### config.mk
export PLATFORM = asap7
export DESIGN_NAME = mem_stage_sram_ctrl
export DESIGN_NICKNAME = d
export VERILOG_FILES = /design/src/rtl/mem_stage_sram_ctrl_pkg.sv /design/src/rtl/mem_stage_sram_ctrl_wait_counter.sv /design/src/rtl/mem_stage_sram_ctrl.sv
export SDC_FILE = /design/constraint.sdc
export NUM_CORES = 1
export LEC_CHECK = 0
export BUFFER_PORTS_ARGS = -buffer_cell BUFx2_ASAP7_75t_R
export CAP_MARGIN = 20
export CORE_ASPECT_RATIO = 0.5
export CORE_MARGIN = 3
export CORE_UTILIZATION = 46
export CORNER = TC
export DETAILED_ROUTE_END_ITERATION = 6
export PLACE_DENSITY = 0.78
export SLEW_MARGIN = 10
export SYNTH_ARGS = -nofsm -noshare
export SYNTH_HDL_FRONTEND = slang
export SYNTH_SLANG_ARGS = --single-unit
### constraint.sdc
# times in ps, capacitances in fF
create_clock -name clk -period 246 [get_ports clk]
set_clock_uncertainty 10 [all_clocks]
set_input_delay 49.2 -clock clk [delete_from_list [all_inputs] [get_ports clk]]
set_output_delay 49.2 -clock clk [all_outputs]
set_load 3 [all_outputs]
### src/rtl/mem_stage_sram_ctrl_pkg.sv
// mem_sram_pkg: shared state type and defaults for the MEM-stage SRAM controller
package mem_sram_pkg;
    typedef enum logic [1:0] {IDLE, ACC_LO, ACC_HI, DONE} state_t;
    localparam int SRAM_DW = 16;
    localparam logic [31:0] DEF_BASE_ADDR = 32'd1024;
    localparam int DEF_WAIT_CYCLES = 2;
endpackage

### src/rtl/mem_stage_sram_ctrl_wait_counter.sv
// sram_wait_counter: per-state wait counter flagging the last cycle of a half-word access
module sram_wait_counter
    import mem_sram_pkg::*;
#(
    parameter int WAIT_CYCLES = DEF_WAIT_CYCLES
) (
    input  logic       clk,
    input  logic       rst,
    input  logic       clr,
    input  logic       en,
    output logic [3:0] count,
    output logic [3:0] count_next,
    output logic       tc
);
    localparam logic [3:0] LAST = 4'(WAIT_CYCLES - 1);

    always_comb count_next = clr ? 4'd0 : en ? count + 4'd1 : count;
    assign tc = count == LAST;

    always_ff @(posedge clk or negedge rst)
        if (!rst) count <= '0;
        else count <= count_next;
endmodule

### src/rtl/mem_stage_sram_ctrl.sv
// mem_stage_sram_ctrl: 32-bit load/store over a 16-bit async SRAM; define SRAM_STALL_CNT_EN to add stall_cycles
module mem_stage_sram_ctrl
    import mem_sram_pkg::*;
#(
    parameter logic [31:0] BASE_ADDR   = DEF_BASE_ADDR,
    parameter int          WAIT_CYCLES = DEF_WAIT_CYCLES,
    parameter int          SRAM_AW     = 18
) (
    input  logic               clk,
    input  logic               rst,
    input  logic               wr_en,
    input  logic               rd_en,
    input  logic [31:0]        address,
    input  logic [31:0]        write_data,
    output logic [31:0]        read_data,
    output logic               ready,
    output logic [SRAM_AW-1:0] sram_addr,
    output logic [SRAM_DW-1:0] sram_dq_out,
    output logic               sram_dq_oe,
    output logic               sram_we_n,
`ifdef SRAM_STALL_CNT_EN
    output logic [31:0]        stall_cycles,
`endif
    input  logic [SRAM_DW-1:0] sram_dq_in
);
    localparam logic [3:0] LAST = 4'(WAIT_CYCLES - 1);

    state_t             state, state_n;
    logic               op_write, op_read, w_n, acc, acc_n, tc, we_n_n;
    logic [3:0]         cnt, cnt_n;
    logic [SRAM_AW-2:0] word;

    assign word  = (SRAM_AW - 1)'((address - BASE_ADDR) >> 2);
    assign acc   = state == ACC_LO || state == ACC_HI;
    assign ready = state == IDLE ? ~(wr_en | rd_en) : state == DONE;

    sram_wait_counter #(.WAIT_CYCLES(WAIT_CYCLES)) u_wait (
        .clk       (clk),
        .rst       (rst),
        .clr       (~acc | tc),
        .en        (acc),
        .count     (cnt),
        .count_next(cnt_n),
        .tc        (tc)
    );

    // SRAM pins are registered, so they are decoded from next state and next count
    always_comb begin
        state_n = state == IDLE   ? ((wr_en | rd_en) ? ACC_LO : IDLE) :
                  state == ACC_LO ? (tc ? ACC_HI : ACC_LO) :
                  state == ACC_HI ? (tc ? DONE : ACC_HI) : IDLE;
        w_n     = state == IDLE ? wr_en : op_write;
        acc_n   = state_n == ACC_LO || state_n == ACC_HI;
        we_n_n  = ~(acc_n & w_n & (WAIT_CYCLES == 1 || cnt_n != LAST));
    end

    always_ff @(posedge clk or negedge rst) begin
        if (!rst) begin
            state       <= IDLE;
            op_write    <= 1'b0;
            op_read     <= 1'b0;
            read_data   <= '0;
            sram_we_n   <= 1'b1;
            sram_dq_oe  <= 1'b0;
            sram_addr   <= '0;
            sram_dq_out <= '0;
        end else begin
            state <= state_n;
            if (state == IDLE) begin
                op_write <= wr_en;
                op_read  <= rd_en & ~wr_en;
            end
            if (op_read && tc && state == ACC_LO) read_data[15:0]  <= sram_dq_in;
            if (op_read && tc && state == ACC_HI) read_data[31:16] <= sram_dq_in;
            sram_we_n  <= we_n_n;
            sram_dq_oe <= acc_n & w_n;
            if (acc_n) begin
                sram_addr   <= {word, state_n == ACC_HI};
                sram_dq_out <= state_n == ACC_HI ? write_data[31:16] : write_data[15:0];
            end
        end
    end

`ifdef SRAM_STALL_CNT_EN
    always_ff @(posedge clk or negedge rst)
        if (!rst) stall_cycles <= '0;
        else if (!ready) stall_cycles <= stall_cycles + 32'd1;
`endif
endmodule

After elaboration in Yosys (flattened, before gate mapping):

Cells that the tools add are included.

* register bits after elaboration: 76
* logic and storage cells: 45

* add/subtract/negate cells: 2
* eq/ne operators: 7
* multiplexer cells: 11
* bitwise gates (word level): 9
* reduce and logical (&&, ||, !) cells: 6

Operators by type and width (number)
* subtractor 19 x 11 -> 19 bit, second input constant: 1
* 2-to-1 mux 16 bit: 1
* 2-to-1 mux 2 bit: 4
* 2-to-1 mux 4 bit: 2
* == test 2 bit, second input constant: 3
* adder 4 x 1 -> 4 bit, second input constant: 1
* == test 2 x 1 -> 1 bit, second input constant: 2
* == test 4 x 1 -> 1 bit, second input constant: 1
* 2-to-1 mux 1 bit: 4
* != test 4 x 1 -> 1 bit, second input constant: 1
* inverter 1 bit: 4
* AND 1 bit: 3
* logical AND 1 bit: 3
* logical NOT 2 bit: 1
* logical OR 1 bit: 2
* bitwise OR 1 bit: 2

Logic depth before layout (Yosys ltp):

Gate-level depths: netlist of the first run.

* depth in word-level cells: 10
* gate-level depth with buffers: 7

By module:

From an unflattened synthesis of the first run, not the netlist that was laid out.

* cells, all modules: 363
* area total of the unflattened synthesis: 53.990 um2

By module, submodules not included
* mem_stage_sram_ctrl: times used 1, cells each 339, area each 50.578 um2, seq. area each 27.294 um2
* sram_wait_counter: times used 1, cells each 24, area each 3.412 um2, seq. area each 1.516 um2

Least setup slack after synthesis of the first run:

OpenSTA, ideal clock, no wires.

* path kind: register to register
* start: register u_wait.count[1]
* end: register sram_addr[1]
* arrival time: 236.2 ps
* data required time: 217.2 ps
* slack: -19.0 ps
* stages on the path, launching flop included: 7
* clock period less this slack: 265.0 ps
* path through: DFFASRHQNx1 -> NAND3x1 -> OA211x2 -> BUFx6f -> BUFx6f -> OR3x1 -> OA21x2

* longest elaborated chain between the ends: 7
* elaborated cells on any way between the ends: 9

RTL lines
* start: declaration: RTL line mem_stage_sram_ctrl_wait_counter.sv:11 `output logic [3:0] count,`
* start signal: assignment: RTL line mem_stage_sram_ctrl_wait_counter.sv:22 `else count <= count_next;`
* == test 4 x 1 -> 1 bit *: RTL line mem_stage_sram_ctrl_wait_counter.sv:18 `assign tc = count == LAST;`
* 2-to-1 mux 1 bit: RTL line mem_stage_sram_ctrl.sv:51 `state == ACC_HI ? (tc ? DONE : ACC_HI) : IDLE;`
* 2-to-1 mux 2 bit: RTL line mem_stage_sram_ctrl.sv:51
* 2-to-1 mux 2 bit *: RTL line mem_stage_sram_ctrl.sv:50 `state == ACC_LO ? (tc ? ACC_HI : ACC_LO) :`
* 2-to-1 mux 2 bit *: RTL line mem_stage_sram_ctrl.sv:49 `state_n = state == IDLE ? ((wr_en | rd_en) ? ACC_LO : IDLE) :`
* == test 2 x 1 -> 1 bit / == test 2 bit (equally long branches): RTL line mem_stage_sram_ctrl.sv:53 `acc_n = state_n == ACC_LO || state_n == ACC_HI;`
* logical OR 1 bit *: RTL line mem_stage_sram_ctrl.sv:53
* end signal: assignment: RTL line mem_stage_sram_ctrl.sv:78 `sram_addr <= {word, state_n == ACC_HI};`
* end: declaration: RTL line mem_stage_sram_ctrl.sv:17 `output logic [SRAM_AW-1:0] sram_addr,`

Mark *: on every way between the ends. The rest lies on a longest branch, timed or not.
A chain may end at the register's enable or synchronous reset.

Final worst setup path of the first run:

* start: register state[1]
* end: output port ready

* longest elaborated chain between the ends: 2
* elaborated cells on any way between the ends: 3

RTL lines
* start: declaration: RTL line mem_stage_sram_ctrl.sv:28 `state_t state, state_n;`
* start signal: assignment: RTL line mem_stage_sram_ctrl.sv:68 `state <= state_n;`
* == test 2 bit / logical NOT 2 bit (equally long branches): RTL line mem_stage_sram_ctrl.sv:35 `assign ready = state == IDLE ? ~(wr_en | rd_en) : state == DONE;`
* 2-to-1 mux 1 bit *: RTL line mem_stage_sram_ctrl.sv:35
* end: declaration: RTL line mem_stage_sram_ctrl.sv:16 `output logic ready,`

Marked as above.

==> metrics.log, run 1 <==
INFO  metric placeableCoreArea = roughly 110 sq um
INFO  metric critPathArrivalTime = 221 ps
INFO  metric clkLatencyLatePin = approximately 63 ps
INFO  metric violations_in_the_final_reports = setup timing
INFO  metric ir_drop = between 8 and 9 mV
INFO  metric drv_cap = 0
INFO  metric viasPerCell = 6.17
INFO  metric hold_path.class = in2reg
INFO  metric seq_area_frac_synth = a little over half
INFO  metric synthesis.area_per_instance = roughly 0.15 sq um
INFO  metric setup_violations = 69
INFO  metric critPathLaunchType = flip-flop
INFO  metric yosys.cell_types.count = 35
INFO  metric dp_hpwl = between 1 and 1.5 mm
INFO  metric grt_pass1_wl = about 2.3 mm
INFO  metric syn-instance-count = around 360
INFO  metric fin_ws = -34.6 ps
INFO  metric fmax = 3560 MHz
INFO  metric place_congestion = approximately 0.55
INFO  metric leakagePower = 59.2 nW
INFO  metric netlist_area = approximately 54 sq um
INFO  metric ys_async_sr_fraction = between 90% and 100%
INFO  metric post-route-drc-count = 0
INFO  metric detail_route.wirelength = ~1.5 mm
INFO  metric die-height = approximately 14 um
INFO  metric cts.reportedPaths.clkPinSlew = 23 ps
INFO  metric unrepaired_setup_endpoints_after_global_routing = yes
INFO  metric dieArea = 292 sq um
INFO  metric cts-htree-levels = 3
INFO  metric initial_utilization = 48.6%
INFO  metric post_drt_wl_per_cell = 2.17 um
INFO  metric grt_start_max_net_pins = 27
INFO  metric grt-ovfl-total = 0
INFO  metric hold_violations = 0
INFO  metric end_kind = output pin
INFO  metric slew_worst_pin = 81.0 ps
INFO  metric power_density = about 28000 mW/mm^2
INFO  metric final-max-slew-violation-count = 0
INFO  metric clock_path_buffers = 2
INFO  metric totalPowerFinal = roughly 2.2 mW
INFO  metric tritoncts_buffer_count = 9
INFO  metric via_count = ~4400
INFO  metric placed_cells = between 600 and 700
INFO  metric port-buffer-count = approximately 140
INFO  metric tritoncts = done
INFO  metric die_width = about 21 um
INFO  metric fin_crit = around 280 ps
INFO  metric row_count = 27
INFO  metric clkSinkCount = between 70 and 80
INFO  metric drt_iter0_drc = around 160
INFO  metric slew_headroom = 74.7%
INFO  metric drive_above_1_share = between 50 and 60%
INFO  metric io-pin-count = 153
INFO  metric synthToLayoutAreaGrowth = 46.1%
INFO  metric clock-root-buffer = BUFx4_ASAP7_75t_R
INFO  metric antenna_left = 0
INFO  metric num-nets-final = between 700 and 800
INFO  metric synthFlopType = DFFASRHQNx1_ASAP7_75t_R
INFO  metric layout.cells.non_filler = around 710
INFO  metric detail_route.first_pass.iterations = 4
INFO  metric min_period_over_period = 114%
INFO  metric crit_fanout = 2
INFO  metric grt_pass1_vias = around 4200
INFO  metric path_class = reg2out
INFO  metric num-fill-cells = between 500 and 600
INFO  metric setup_total_negative_slack = -1158 ps
INFO  metric synth.ff_latch_count = between 70 and 80
INFO  metric n_antenna_cell = 0
INFO  metric critical_path_data_required_time = between 150 and 200 ps
INFO  metric run_status = finished with violations
INFO  metric yosys_warnings = 1
INFO  metric gr-usage-all-layers = 6.23%
[metal layers]
metal / wire, um / GRT usage (%) / up-vias
M5: 189 / 4.28 / 0
M4: 194 / 3.40 / 119
M1: - / - / 1645
M6: 0 / 0 / 0
M7: 0 / 0 / -
M3: 683 / 11.5 / 303
M2: 470 / 11.7 / 2308
[cell usage in the layout, fill, tap and decap left out, types with 2 or more instances in the layout]
| master | count |
|---|---|
| BUFx2_ASAP7_75t_R | 177 |
| AO221x2_ASAP7_75t_R | 6 |
| BUFx6f_ASAP7_75t_R | 19 |
| AND2x2_ASAP7_75t_R | 4 |
| OR5x1_ASAP7_75t_R | 2 |
| OR4x1_ASAP7_75t_R | 2 |
| NAND2x2_ASAP7_75t_R | 26 |
| INVx3_ASAP7_75t_R | 3 |
| OAI21x1_ASAP7_75t_R | 5 |
| OA211x2_ASAP7_75t_R | 5 |
| XNOR2x2_ASAP7_75t_R | 4 |
| AOI211x1_ASAP7_75t_R | 2 |
| AOI21x1_ASAP7_75t_R | 4 |
| OR2x2_ASAP7_75t_R | 7 |
| AND4x2_ASAP7_75t_R | 2 |
| OR2x6_ASAP7_75t_R | 2 |
| OR3x1_ASAP7_75t_R | 16 |
| AOI22x1_ASAP7_75t_R | 2 |
| AO21x1_ASAP7_75t_R | 4 |
| NAND2x1_ASAP7_75t_R | 9 |
| DFFASRHQNx1_ASAP7_75t_R | 76 |
| INVx1_ASAP7_75t_R | 74 |
| NOR2x2_ASAP7_75t_R | 2 |
| AND2x4_ASAP7_75t_R | 12 |
| XOR2x2_ASAP7_75t_R | 3 |
| AO221x1_ASAP7_75t_R | 8 |
| BUFx4_ASAP7_75t_R | 9 |
| BUFx3_ASAP7_75t_R | 34 |
| AND3x1_ASAP7_75t_R | 4 |
| OA21x2_ASAP7_75t_R | 47 |
| TIEHIx1_ASAP7_75t_R | 76 |
[per-stage QoR]
step	hold WS, ps	setup WS [ps]	instance area (sq um)	utilization [%]
6_report	2.12	-34.6	79.1	71.0
5_1_grt	0.343	-43.5	79.1	71.0
4_1_cts	0.836	-36.3	77.2	69.3
3_5_place_dp	48.2	-14.9	69.9	62.8
3_3_place_gp	47.0	-10.7	69.9	62.8
2_1_floorplan	12.5	-16.7	57.9	-
[final timing paths]
| path | end | cells past startpoint | slack (ps) | from |
|---|---|---|---|---|
| setup / recovery | ready | 5 | -35 | state[1] |
| hold / removal | sram_dq_out[3] | 3 | 2 | write_data[3] |
| setup reg to reg | read_data[1] | 6 | -24 | state[1] |
| hold reg to reg | sram_addr[9] | 1 | 48 | sram_addr[9] |
| max in group asynchronous | sram_dq_out[5] | 4 | 155 | rst |
| min in group asynchronous | sram_we_n | 3 | 3 | rst |
[logic make-up (layout without fill, tap and decap cells)]
kind of cell | Yosys count | after routing | synth area share, %
AO/OA/AOI/OAI | 84 | 84 | 18.1
buffers and inverters | 96 | 320 | 10.4
flip-flops | 76 | 76 | 53.2
AND/OR/NAND/NOR | 90 | 91 | 15.8
other | 1 | 76 | 0.0808
XOR/XNOR | 8 | 8 | 2.40
[cell usage after synthesis (2+ instances only)]
master,count,area share [%]
DFFASRHQNx1_ASAP7_75t_R,76,53
INVx1_ASAP7_75t_R,75,6.1
OA21x2_ASAP7_75t_R,47,8.9
NAND2x1_ASAP7_75t_R,35,5.7
OR3x1_ASAP7_75t_R,16,2.6
AND2x2_ASAP7_75t_R,11,1.8
AO221x1_ASAP7_75t_R,8,2.2
BUFx3_ASAP7_75t_R,7,1.1
OR2x2_ASAP7_75t_R,7,1.1
AO221x2_ASAP7_75t_R,6,1.8
BUFx6f_ASAP7_75t_R,6,1.6
AND2x4_ASAP7_75t_R,5,1.3
OA211x2_ASAP7_75t_R,5,1.1
OAI21x1_ASAP7_75t_R,5,1.1
AND3x1_ASAP7_75t_R,4,0.65
AO21x1_ASAP7_75t_R,4,0.65
AOI21x1_ASAP7_75t_R,4,0.86
BUFx2_ASAP7_75t_R,4,0.54
XNOR2x2_ASAP7_75t_R,4,1.2
OR5x1_ASAP7_75t_R,3,0.65
XOR2x2_ASAP7_75t_R,3,0.89
AND4x2_ASAP7_75t_R,2,0.43
AOI211x1_ASAP7_75t_R,2,0.65
AOI22x1_ASAP7_75t_R,2,0.54
BUFx4f_ASAP7_75t_R,2,0.43
NOR2x1_ASAP7_75t_R,2,0.32
OR4x1_ASAP7_75t_R,2,0.38
[worst max-delay path: stages (launching register included)]
cell	delay (ps)
DFFASRHQNx1_ASAP7_75t_R	68
BUFx6f_ASAP7_75t_R	25
NAND2x2_ASAP7_75t_R	10
OR2x2_ASAP7_75t_R	22
OAI21x1_ASAP7_75t_R	11
BUFx3_ASAP7_75t_R	21
[where the power goes]
group          internal (mW)  switching [mW]  total (mW)
logic                  0.658           0.606        1.26
clock network          0.109           0.125       0.234
registers              0.613           0.120       0.733
[repair_timing]
| action | 4_1_cts | 5_1_grt |
|---|---|---|
| endpoints found under the hold margin | 60 | 1 |
| hold buffers | 37 | 1 |
| gates resized for setup | 28 | 29 |
| setup endpoints to repair | 68 | 69 |
| cloned | 8 | 2 |
| pin swaps | 16 | 8 |
| setup buffers | 12 | 2 |
[registers in the layout, indices dropped and copies added (netlist names)]
signal / cells
op_read: 1
op_write: 1
read_data: 32
sram_addr: 18
sram_dq_oe: 1
sram_dq_out: 16
sram_we_n: 1
state: 2
u_wait.count: 4
[layout make-up]
type | instances | area, sq um | area share, %
timing repair buffer | 228 | 18.5 | 23.4
tie | 76 | 3.32 | 4.20
clock buffer | 13 | 1.44 | 1.83
clock inverter | 3 | 0.233 | 0.295
multi-input combinational | 183 | 21.8 | 27.6
sequential | 76 | 28.8 | 36.4
tap | 54 | 1.57 | 1.99
inverter | 76 | 3.37 | 4.26
(Power assumes the default switching activity.)
==> inputs of run 2 (changes only) <==
Settings changed: CELL_PAD_IN_SITES_DETAIL_PLACEMENT set to 0, CELL_PAD_IN_SITES_GLOBAL_PLACEMENT set to 1, CORE_UTILIZATION 46 to 36, PLACE_DENSITY 0.78 to unset, PLACE_DENSITY_LB_ADDON set to 0.1.
==> run 2 against run 1 <==
  * The flow still finishes with violations (setup timing)
  * Clock power barely moved
  * Cell area rose by 2.7%
  * Count of clock-buffer cells in the layout fell by 2
  * Non-clock buffer count rose by 12
  * First-iteration DRC count fell by 30%
  * Sequential share of layout area fell by 0.97 points
  * Core utilization fell by 15 points
  * Power rose by 1.9%
  * Critical endpoint unchanged
  * Largest cell class unchanged
  * Largest power group unchanged
==> metrics.log, run 2 (synthesized netlist as in run 1, its figures left out) <==
INFO  metric run_status = finished with violations
INFO  metric violations_in_the_final_reports = setup timing
INFO  metric n_antenna_cell = 0
INFO  metric slew_headroom = approximately 53%
INFO  metric clock-root-buffer = BUFx4_ASAP7_75t_R
INFO  metric unrepaired_setup_endpoints_after_global_routing = yes
INFO  metric end_kind = output pin
INFO  metric power_switching = 0.865 mW
INFO  metric tritoncts_buffer_count = 9
INFO  metric gr-usage-all-layers = under 10%
INFO  metric slew_worst_pin = approximately 150 ps
INFO  metric max_flop_register = read_data
INFO  metric io-pin-count = around 150
INFO  metric min_period_over_period = 121%
INFO  metric drive_above_1_share = a little under three fifths
INFO  metric row_count = 31
INFO  metric path_class = reg2out
INFO  metric viasPerCell = approximately 6
INFO  metric power_density = 28000 mW/mm^2
INFO  metric largest_reg_flops = 32
INFO  metric place_worst_setup_slack = -6.61 ps
INFO  metric critical_path.startpoint = state[0]
INFO  metric initial_utilization = 37.4%
INFO  metric dieArea = 342 sq um
INFO  metric cts-htree-levels = 3
INFO  metric post-route-drc-count = 0
INFO  metric combinationalPowerShare = around 57%
INFO  metric leakagePower = roughly 63 nW
INFO  metric drv_cap = 0
INFO  metric die_width = around 23 um
INFO  metric antenna_left = 0
INFO  metric clkSinkCount = 76
INFO  metric critical_path_data_required_time = around 190 ps
INFO  metric share_seq_of_total_power = around a third
INFO  metric tritoncts = done
INFO  metric critPathArrivalTime = 239 ps
INFO  metric via_count = 4367
INFO  metric final-max-slew-violation-count = 0
INFO  metric hold_violations = 0
INFO  metric detail_route.wirelength = 1.59 mm
INFO  metric ir_drop = ~5.5 mV
INFO  metric final_core_occ = between 50% and 60%
INFO  metric grt-ovfl-total = 0
INFO  metric cellInternalPower = ~1.4 mW
INFO  metric num-fill-cells = slightly above 800
INFO  metric layout.cells.most_common_list = BUFx2_ASAP7_75t_R (178), DFFASRHQNx1_ASAP7_75t_R (76), TIEHIx1_ASAP7_75t_R (76)
INFO  metric synthToLayoutAreaGrowth = 50.1%
INFO  metric final_common_cell = BUFx2_ASAP7_75t_R
INFO  metric critPathLaunchType = flip-flop
INFO  metric dp_hpwl = 1.12 mm
INFO  metric port-buffer-count = roughly 140
INFO  metric clkLatencyLatePin = about 63 ps
INFO  metric num-nets-final = between 700 and 800
INFO  metric grt_pass1_wl = between 2 and 2.5 mm
INFO  metric setup_violations = between 60 and 70
INFO  metric clock_path_buffers = 2
INFO  metric detail_route.first_pass.iterations = 4
INFO  metric fin_ws = -52.2 ps
INFO  metric crit_fanout = 3
INFO  metric top_regs = read_data: 32 flops, sram_addr: 18 flops, sram_dq_out: 16 flops
INFO  metric post_drt_wl_per_cell = ~2.2 um
INFO  metric cts.reportedPaths.clkPinSlew = roughly 24 ps
INFO  metric power_frac_clock = just over 10%
INFO  metric placeableCoreArea = between 100 and 150 sq um
INFO  metric grt_start_max_net_pins = 77
INFO  metric fin_crit = 298 ps
INFO  metric power.share.switching = between 30% and 40%
INFO  metric grt_pass1_vias = approximately 4100
INFO  metric r2r_start = state[1]
INFO  metric fmax = 3350 MHz
INFO  metric hold_path.class = in2async
INFO  metric die-height = between 10 and 15 um
INFO  metric drt_iter0_drc = between 100 and 150
INFO  metric place_congestion = between 0.5 and 0.6
INFO  metric timing.hold.ws = ~0.52 ps
run 2: cell types whose count changed in the layout (fill, tap and decap cells not counted), sizes merged:
cell  change
BUF      +10
run 2: what timing repair did:
item                                    in CTS  in global routing
setup buffers                               15                  8
gates cloned                                 9                  1
endpoints found under the setup margin      69                 72
resized for setup                           57                 18
hold buffers                                36                  5
pin swaps                                   24                  6
endpoints found under the hold margin       81                  5
run 2: stage by stage:
| stage | power, mW | std cells | cell area [sq um] | setup TNS [ps] |
|---|---|---|---|---|
| 6_report | 2.27 | 727 | 81.2 | -1806 |
| 5_1_grt | 2.37 | 727 | 81.2 | -2301 |
| 3_3_place_gp | 1.86 | 641 | 70.5 | -316 |
| 4_1_cts | 2.25 | 715 | 79.3 | -957 |
| 2_1_floorplan | 1.54 | 430 | 57.9 | -617 |
| 3_5_place_dp | 1.86 | 641 | 70.5 | -170 |
run 2: worst paths after layout:
check / endpoint / cells after the start / slack (ps)
setup / recovery: ready / 6 / -52
hold / removal: read_data[20] / 3 / 0.5
setup reg to reg: sram_dq_out[7] / 9 / -40
hold reg to reg: sram_addr[12] / 1 / 47
max in group asynchronous: sram_we_n / 3 / 167
min in group clk: sram_dq_out[13] / 3 / 2
run 2: power groups by stage:
stage               clock network [mW]  logic (mW)  registers, mW
floorplan                            0       0.831          0.710
global placement                     0        1.14          0.722
detailed placement                   0        1.14          0.723
CTS                              0.236        1.29          0.727
global route                     0.248        1.38          0.745
finish                           0.232        1.31          0.734
run 2: area by class of cell:
cell class                      instances  area [sq um]  share of cell area, %
Sequential cell                        76          28.8                   35.5
Multi-Input combinational cell        183          22.2                   27.4
Timing Repair Buffer                  240          20.2                   24.8
Inverter                               76          3.34                   4.11
Tie cell                               76          3.32                   4.09
Tap cell                               62          1.81                   2.23
Clock buffer                           11          1.30                   1.60
Clock inverter                          3         0.262                  0.323
run 2: layer usage:
| layer | GRT usage (%) | wire (um) | vias to the layer above | share of wire, % |
|---|---|---|---|---|
| M3 | 9.76 | 672 | 280 | 42 |
| M2 | 10.9 | 559 | 2328 | 35 |
| M4 | 4.56 | 232 | 92 | 15 |
| M7 | 0 | 0 | - | 0 |
| M5 | 2.49 | 129 | 0 | 8.1 |
| M1 | - | - | 1667 | - |
| M6 | 0 | 0 | 0 | 0 |
run 2: critical path, stage by stage (launching register included):
cell and delay [ps]:
DFFASRHQNx1_ASAP7_75t_R 65, BUFx3_ASAP7_75t_R 26, BUFx6f_ASAP7_75t_R 18, NAND2x2_ASAP7_75t_R 11, OR2x2_ASAP7_75t_R 22, OAI21x1_ASAP7_75t_R 11
BUFx3_ASAP7_75t_R 21
==> inputs of run 3 (changes only) <==
Settings changed: SYNTH_HIERARCHICAL set to 1, SYNTH_MINIMUM_KEEP_SIZE set to 0.
==> run 3 against run 2 <==
  * The run still ends with setup timing unresolved
  * Cell count decreased by 0.69%
  * Global-route usage decreased by 0.15 points
  * Clock power about the same
  * First-iteration DRC count decreased by 18%
  * Critical path type is now reg2reg
==> metrics.log, run 3 <==
INFO  metric run_status = finished with violations
INFO  metric violations_in_the_final_reports = setup timing
INFO  metric antenna_left = 0
INFO  metric io-pin-count = 153
INFO  metric path_class = reg2reg
INFO  metric timing.hold.worst.start = address[2]
INFO  metric crit_fanout = 6
INFO  metric viasPerCell = approximately 6.1
INFO  metric setup_total_negative_slack = -2302 ps
INFO  metric cts-htree-levels = 3
INFO  metric die_width = ~23 um
INFO  metric tritoncts = done
INFO  metric critical-path-max-stage-delay = 71 ps
INFO  metric final-max-slew-violation-count = 0
INFO  metric post_drt_wl_per_cell = about 2.2 um
INFO  metric cts.reportedPaths.clkPinSlew = approximately 25 ps
INFO  metric setup.reg_to_reg.worst_slack = -45 ps
INFO  metric n_antenna_cell = 0
INFO  metric busiest_grt_layer = M2
INFO  metric slowest_stage = DFFASRHQNx1_ASAP7_75t_R
INFO  metric num-fill-cells = 815
INFO  metric ys_async_sr_fraction = between 90% and 100%
INFO  metric netlist_area = approximately 54 sq um
INFO  metric power_switching = a little under 0.9 mW
INFO  metric synthFlopType = DFFASRHQNx1_ASAP7_75t_R
INFO  metric ir_drop = 5.70 mV
INFO  metric tritoncts_buffer_count = 9
INFO  metric seq_area_frac_synth = roughly 53%
INFO  metric timing.rr.end = read_data[26]
INFO  metric row_count = 31
INFO  metric die-height = approximately 15 um
INFO  metric yosys_warnings = 33
INFO  metric cellInternalPower = 1.36 mW
INFO  metric synthDominantCellAreaShare = between 50% and 60%
INFO  metric post-route-drc-count = 0
INFO  metric final_core_occ = around 55%
INFO  metric detail_route.wirelength = 1.59 mm
INFO  metric largest_reg_flops = 32
INFO  metric share_seq_of_total_power = 32.5%
INFO  metric synth_top_area_cell = DFFASRHQNx1_ASAP7_75t_R
INFO  metric slew_worst_pin = 60.6 ps
INFO  metric dp_hpwl = ~1.2 mm
INFO  metric critPathArrivalTime = between 300 and 400 ps
INFO  metric clock_path_buffers = 2
INFO  metric min_period_over_period = 118%
INFO  metric r2r_start = u_wait/count[0]
INFO  metric synthesis.area_per_instance = 0.149 sq um
INFO  metric hold_path.class = in2reg
INFO  metric top_regs = read_data: 32 flops, sram_addr: 18 flops, sram_dq_out: 16 flops
INFO  metric worstRegToRegCells = 7
INFO  metric drv_cap = 0
INFO  metric initial_utilization = between 30% and 40%
INFO  metric drt_iter0_drc = between 80 and 90
INFO  metric dieArea = approximately 340 sq um
INFO  metric clock-root-buffer = BUFx4_ASAP7_75t_R
INFO  metric grtUsagem2 = 10.0%
INFO  metric drive_above_1_share = 54.5%
INFO  metric leakagePower = 60.8 nW
INFO  metric grt.m3_usage = a little under a tenth
INFO  metric detail_route.first_pass.iterations = 4
INFO  metric timing.hold.ws = approximately 5 ps
INFO  metric port-buffer-count = 137
INFO  metric power_frac_clock = 10.5%
INFO  metric layout.cells.non_filler = 722
INFO  metric grt-ovfl-total = 0
INFO  metric hold_end = sram_addr[1]
INFO  metric gr-usage-m4 = under 10%
INFO  metric placed_cells = 650
INFO  metric slew_headroom = around 80%
INFO  metric layout.cells.most_common_list = BUFx2_ASAP7_75t_R (175), DFFASRHQNx1_ASAP7_75t_R (76), TIEHIx1_ASAP7_75t_R (76)
INFO  metric critical_path_data_required_time = approximately 280 ps
INFO  metric crit_path_frequent_cell = INVx3_ASAP7_75t_R
INFO  metric place_congestion = approximately 0.52
INFO  metric most_instantiated_library_cell_after_synthesis = DFFASRHQNx1_ASAP7_75t_R
INFO  metric num-nets-final = between 700 and 800
INFO  metric end_kind = flip-flop
INFO  metric m3_length = 658 um
INFO  metric critPathLaunchType = flip-flop
INFO  metric grt_start_max_net_pins = 25
INFO  metric setup_violations = 69
INFO  metric m4WireLength = ~190 um
INFO  metric combinationalPowerShare = between 50% and 60%
INFO  metric hold_violations = 0
INFO  metric via_count = roughly 4400
INFO  metric fin_crit = 291 ps
INFO  metric number_of_cells_on_the_worst_hold_path = 3
INFO  metric yosys.cell_types.count = 36
INFO  metric clkSinkCount = 76
INFO  metric gr-usage-all-layers = under 10%
INFO  metric unrepaired_setup_endpoints_after_global_routing = yes
INFO  metric power_density = 28200 mW/mm^2
INFO  metric yosys-top-cells-count = DFFASRHQNx1_ASAP7_75t_R (76), INVx1_ASAP7_75t_R (75), OA21x2_ASAP7_75t_R (62)
INFO  metric synth.ff_latch_count = 76
INFO  metric max_flop_register = read_data
INFO  metric synthToLayoutAreaGrowth = 46.1%
INFO  metric power.share.switching = 39.1%
INFO  metric grt_pass1_vias = 4140
INFO  metric placeableCoreArea = about 140 sq um
INFO  metric timing.critical_path.cells = INVx3 > AND4x2 > INVx3 > OR4x2 > BUFx6f > NAND2x1 > OA21x2
INFO  metric clkLatencyLatePin = between 60 and 70 ps
INFO  metric fin_ws = -44.7 ps
INFO  metric syn-instance-count = 363
INFO  metric fmax = approximately 3400 MHz
INFO  metric totalPowerFinal = 2.23 mW
INFO  metric grt_pass1_wl = ~2.3 mm
INFO  metric wirelength_m2 = 546 um
INFO  metric final_common_cell = BUFx2_ASAP7_75t_R
INFO  metric area_contributors_post_synth = DFFASRHQNx1_ASAP7_75t_R (53%), OA21x2_ASAP7_75t_R (12%), NAND2x1_ASAP7_75t_R (6.5%)
run 3: cell types whose count changed in the layout (fill, tap and decap cells not counted), moves of 4 or more:
cell,change
OR3x1_ASAP7_75t_R,-9
NAND2x2_ASAP7_75t_R,-12
AND2x4_ASAP7_75t_R,-13
NAND2x1_ASAP7_75t_R,+17
AO21x1_ASAP7_75t_R,+9
OR2x2_ASAP7_75t_R,-4
AO221x1_ASAP7_75t_R,+8
BUFx6f_ASAP7_75t_R,-4
AO221x2_ASAP7_75t_R,-6
OA21x2_ASAP7_75t_R,+15
INVx2_ASAP7_75t_R,+5
run 3: how the worst max path moves through the flow:
stage                    start       endpoint  cells after the start
3_5_place_dp   u_wait/count[0]  sram_addr[12]                      7
5_1_grt        u_wait/count[0]  read_data[26]                      7
2_1_floorplan  u_wait/count[0]  read_data[10]                      7
4_1_cts               state[1]          ready                      5
6_report       u_wait/count[0]  read_data[26]                      7
3_3_place_gp   u_wait/count[0]  sram_addr[11]                      7
run 3: logic make-up (layout without fill, tap and decap cells):
family | after synthesis | after routing | synth area share, %
xor+xnor | 6 | 6 | 1.81
compound gates | 108 | 108 | 22.1
simple gates | 69 | 69 | 11.9
flops | 76 | 76 | 53.4
buf+inv | 102 | 325 | 10.7
other cells | 2 | 76 | 0.162
run 3: cell type report:
class                   instances  area [sq um]  share of cell area, %
inverters                      81          3.75                   4.75
well taps                      62          1.81                   2.29
clock inverters                 3         0.248                  0.314
clock buffers                  12          1.37                   1.74
multi-input cells             183          20.7                   26.3
tie cells                      76          3.32                   4.21
flip-flops and latches         76          28.8                   36.5
repair buffers                229          18.8                   23.9
run 3: per-layer routing:
metal,up-vias,part of all wire (%)
M1,1674,-
M2,2379,34
M3,275,41
M4,101,12
M5,0,12
M6,0,0
M7,-,0
run 3: power groups by stage:
stage	combinational [mW]	clock (mW)	sequential [mW]
3_3_place_gp	1.17	0	0.719
6_report	1.27	0.233	0.724
3_5_place_dp	1.18	0	0.717
2_1_floorplan	0.862	0	0.707
5_1_grt	1.34	0.250	0.734
4_1_cts	1.25	0.239	0.708
run 3: metrics by stage:
step           cell area, sq um  worst slack [ps]
3_5_place_dp               70.6             -39.6
4_1_cts                    76.6             -44.6
2_1_floorplan              58.0             -47.4
5_1_grt                    78.9             -54.0
6_report                   78.9             -44.7
3_3_place_gp               70.6             -38.1
run 3: worst max-delay path: cells and delay by family (launching register included):
family	cells	cell delay [ps]
AOI/OAI and AO/OA	1	23
buffers and inverters	3	58
DFF	1	71
and+or+nand+nor	3	112
run 3: what timing repair did:
| action | 4_1_cts | 5_1_grt |
|---|---|---|
| hold buffers | 38 | 3 |
| setup buffers | 9 | 3 |
| cloned | 2 | 4 |
| pin swaps | 9 | 8 |
| gates resized for setup | 19 | 37 |
| setup endpoints to repair | 68 | 72 |
| endpoints found under the hold margin | 65 | 3 |
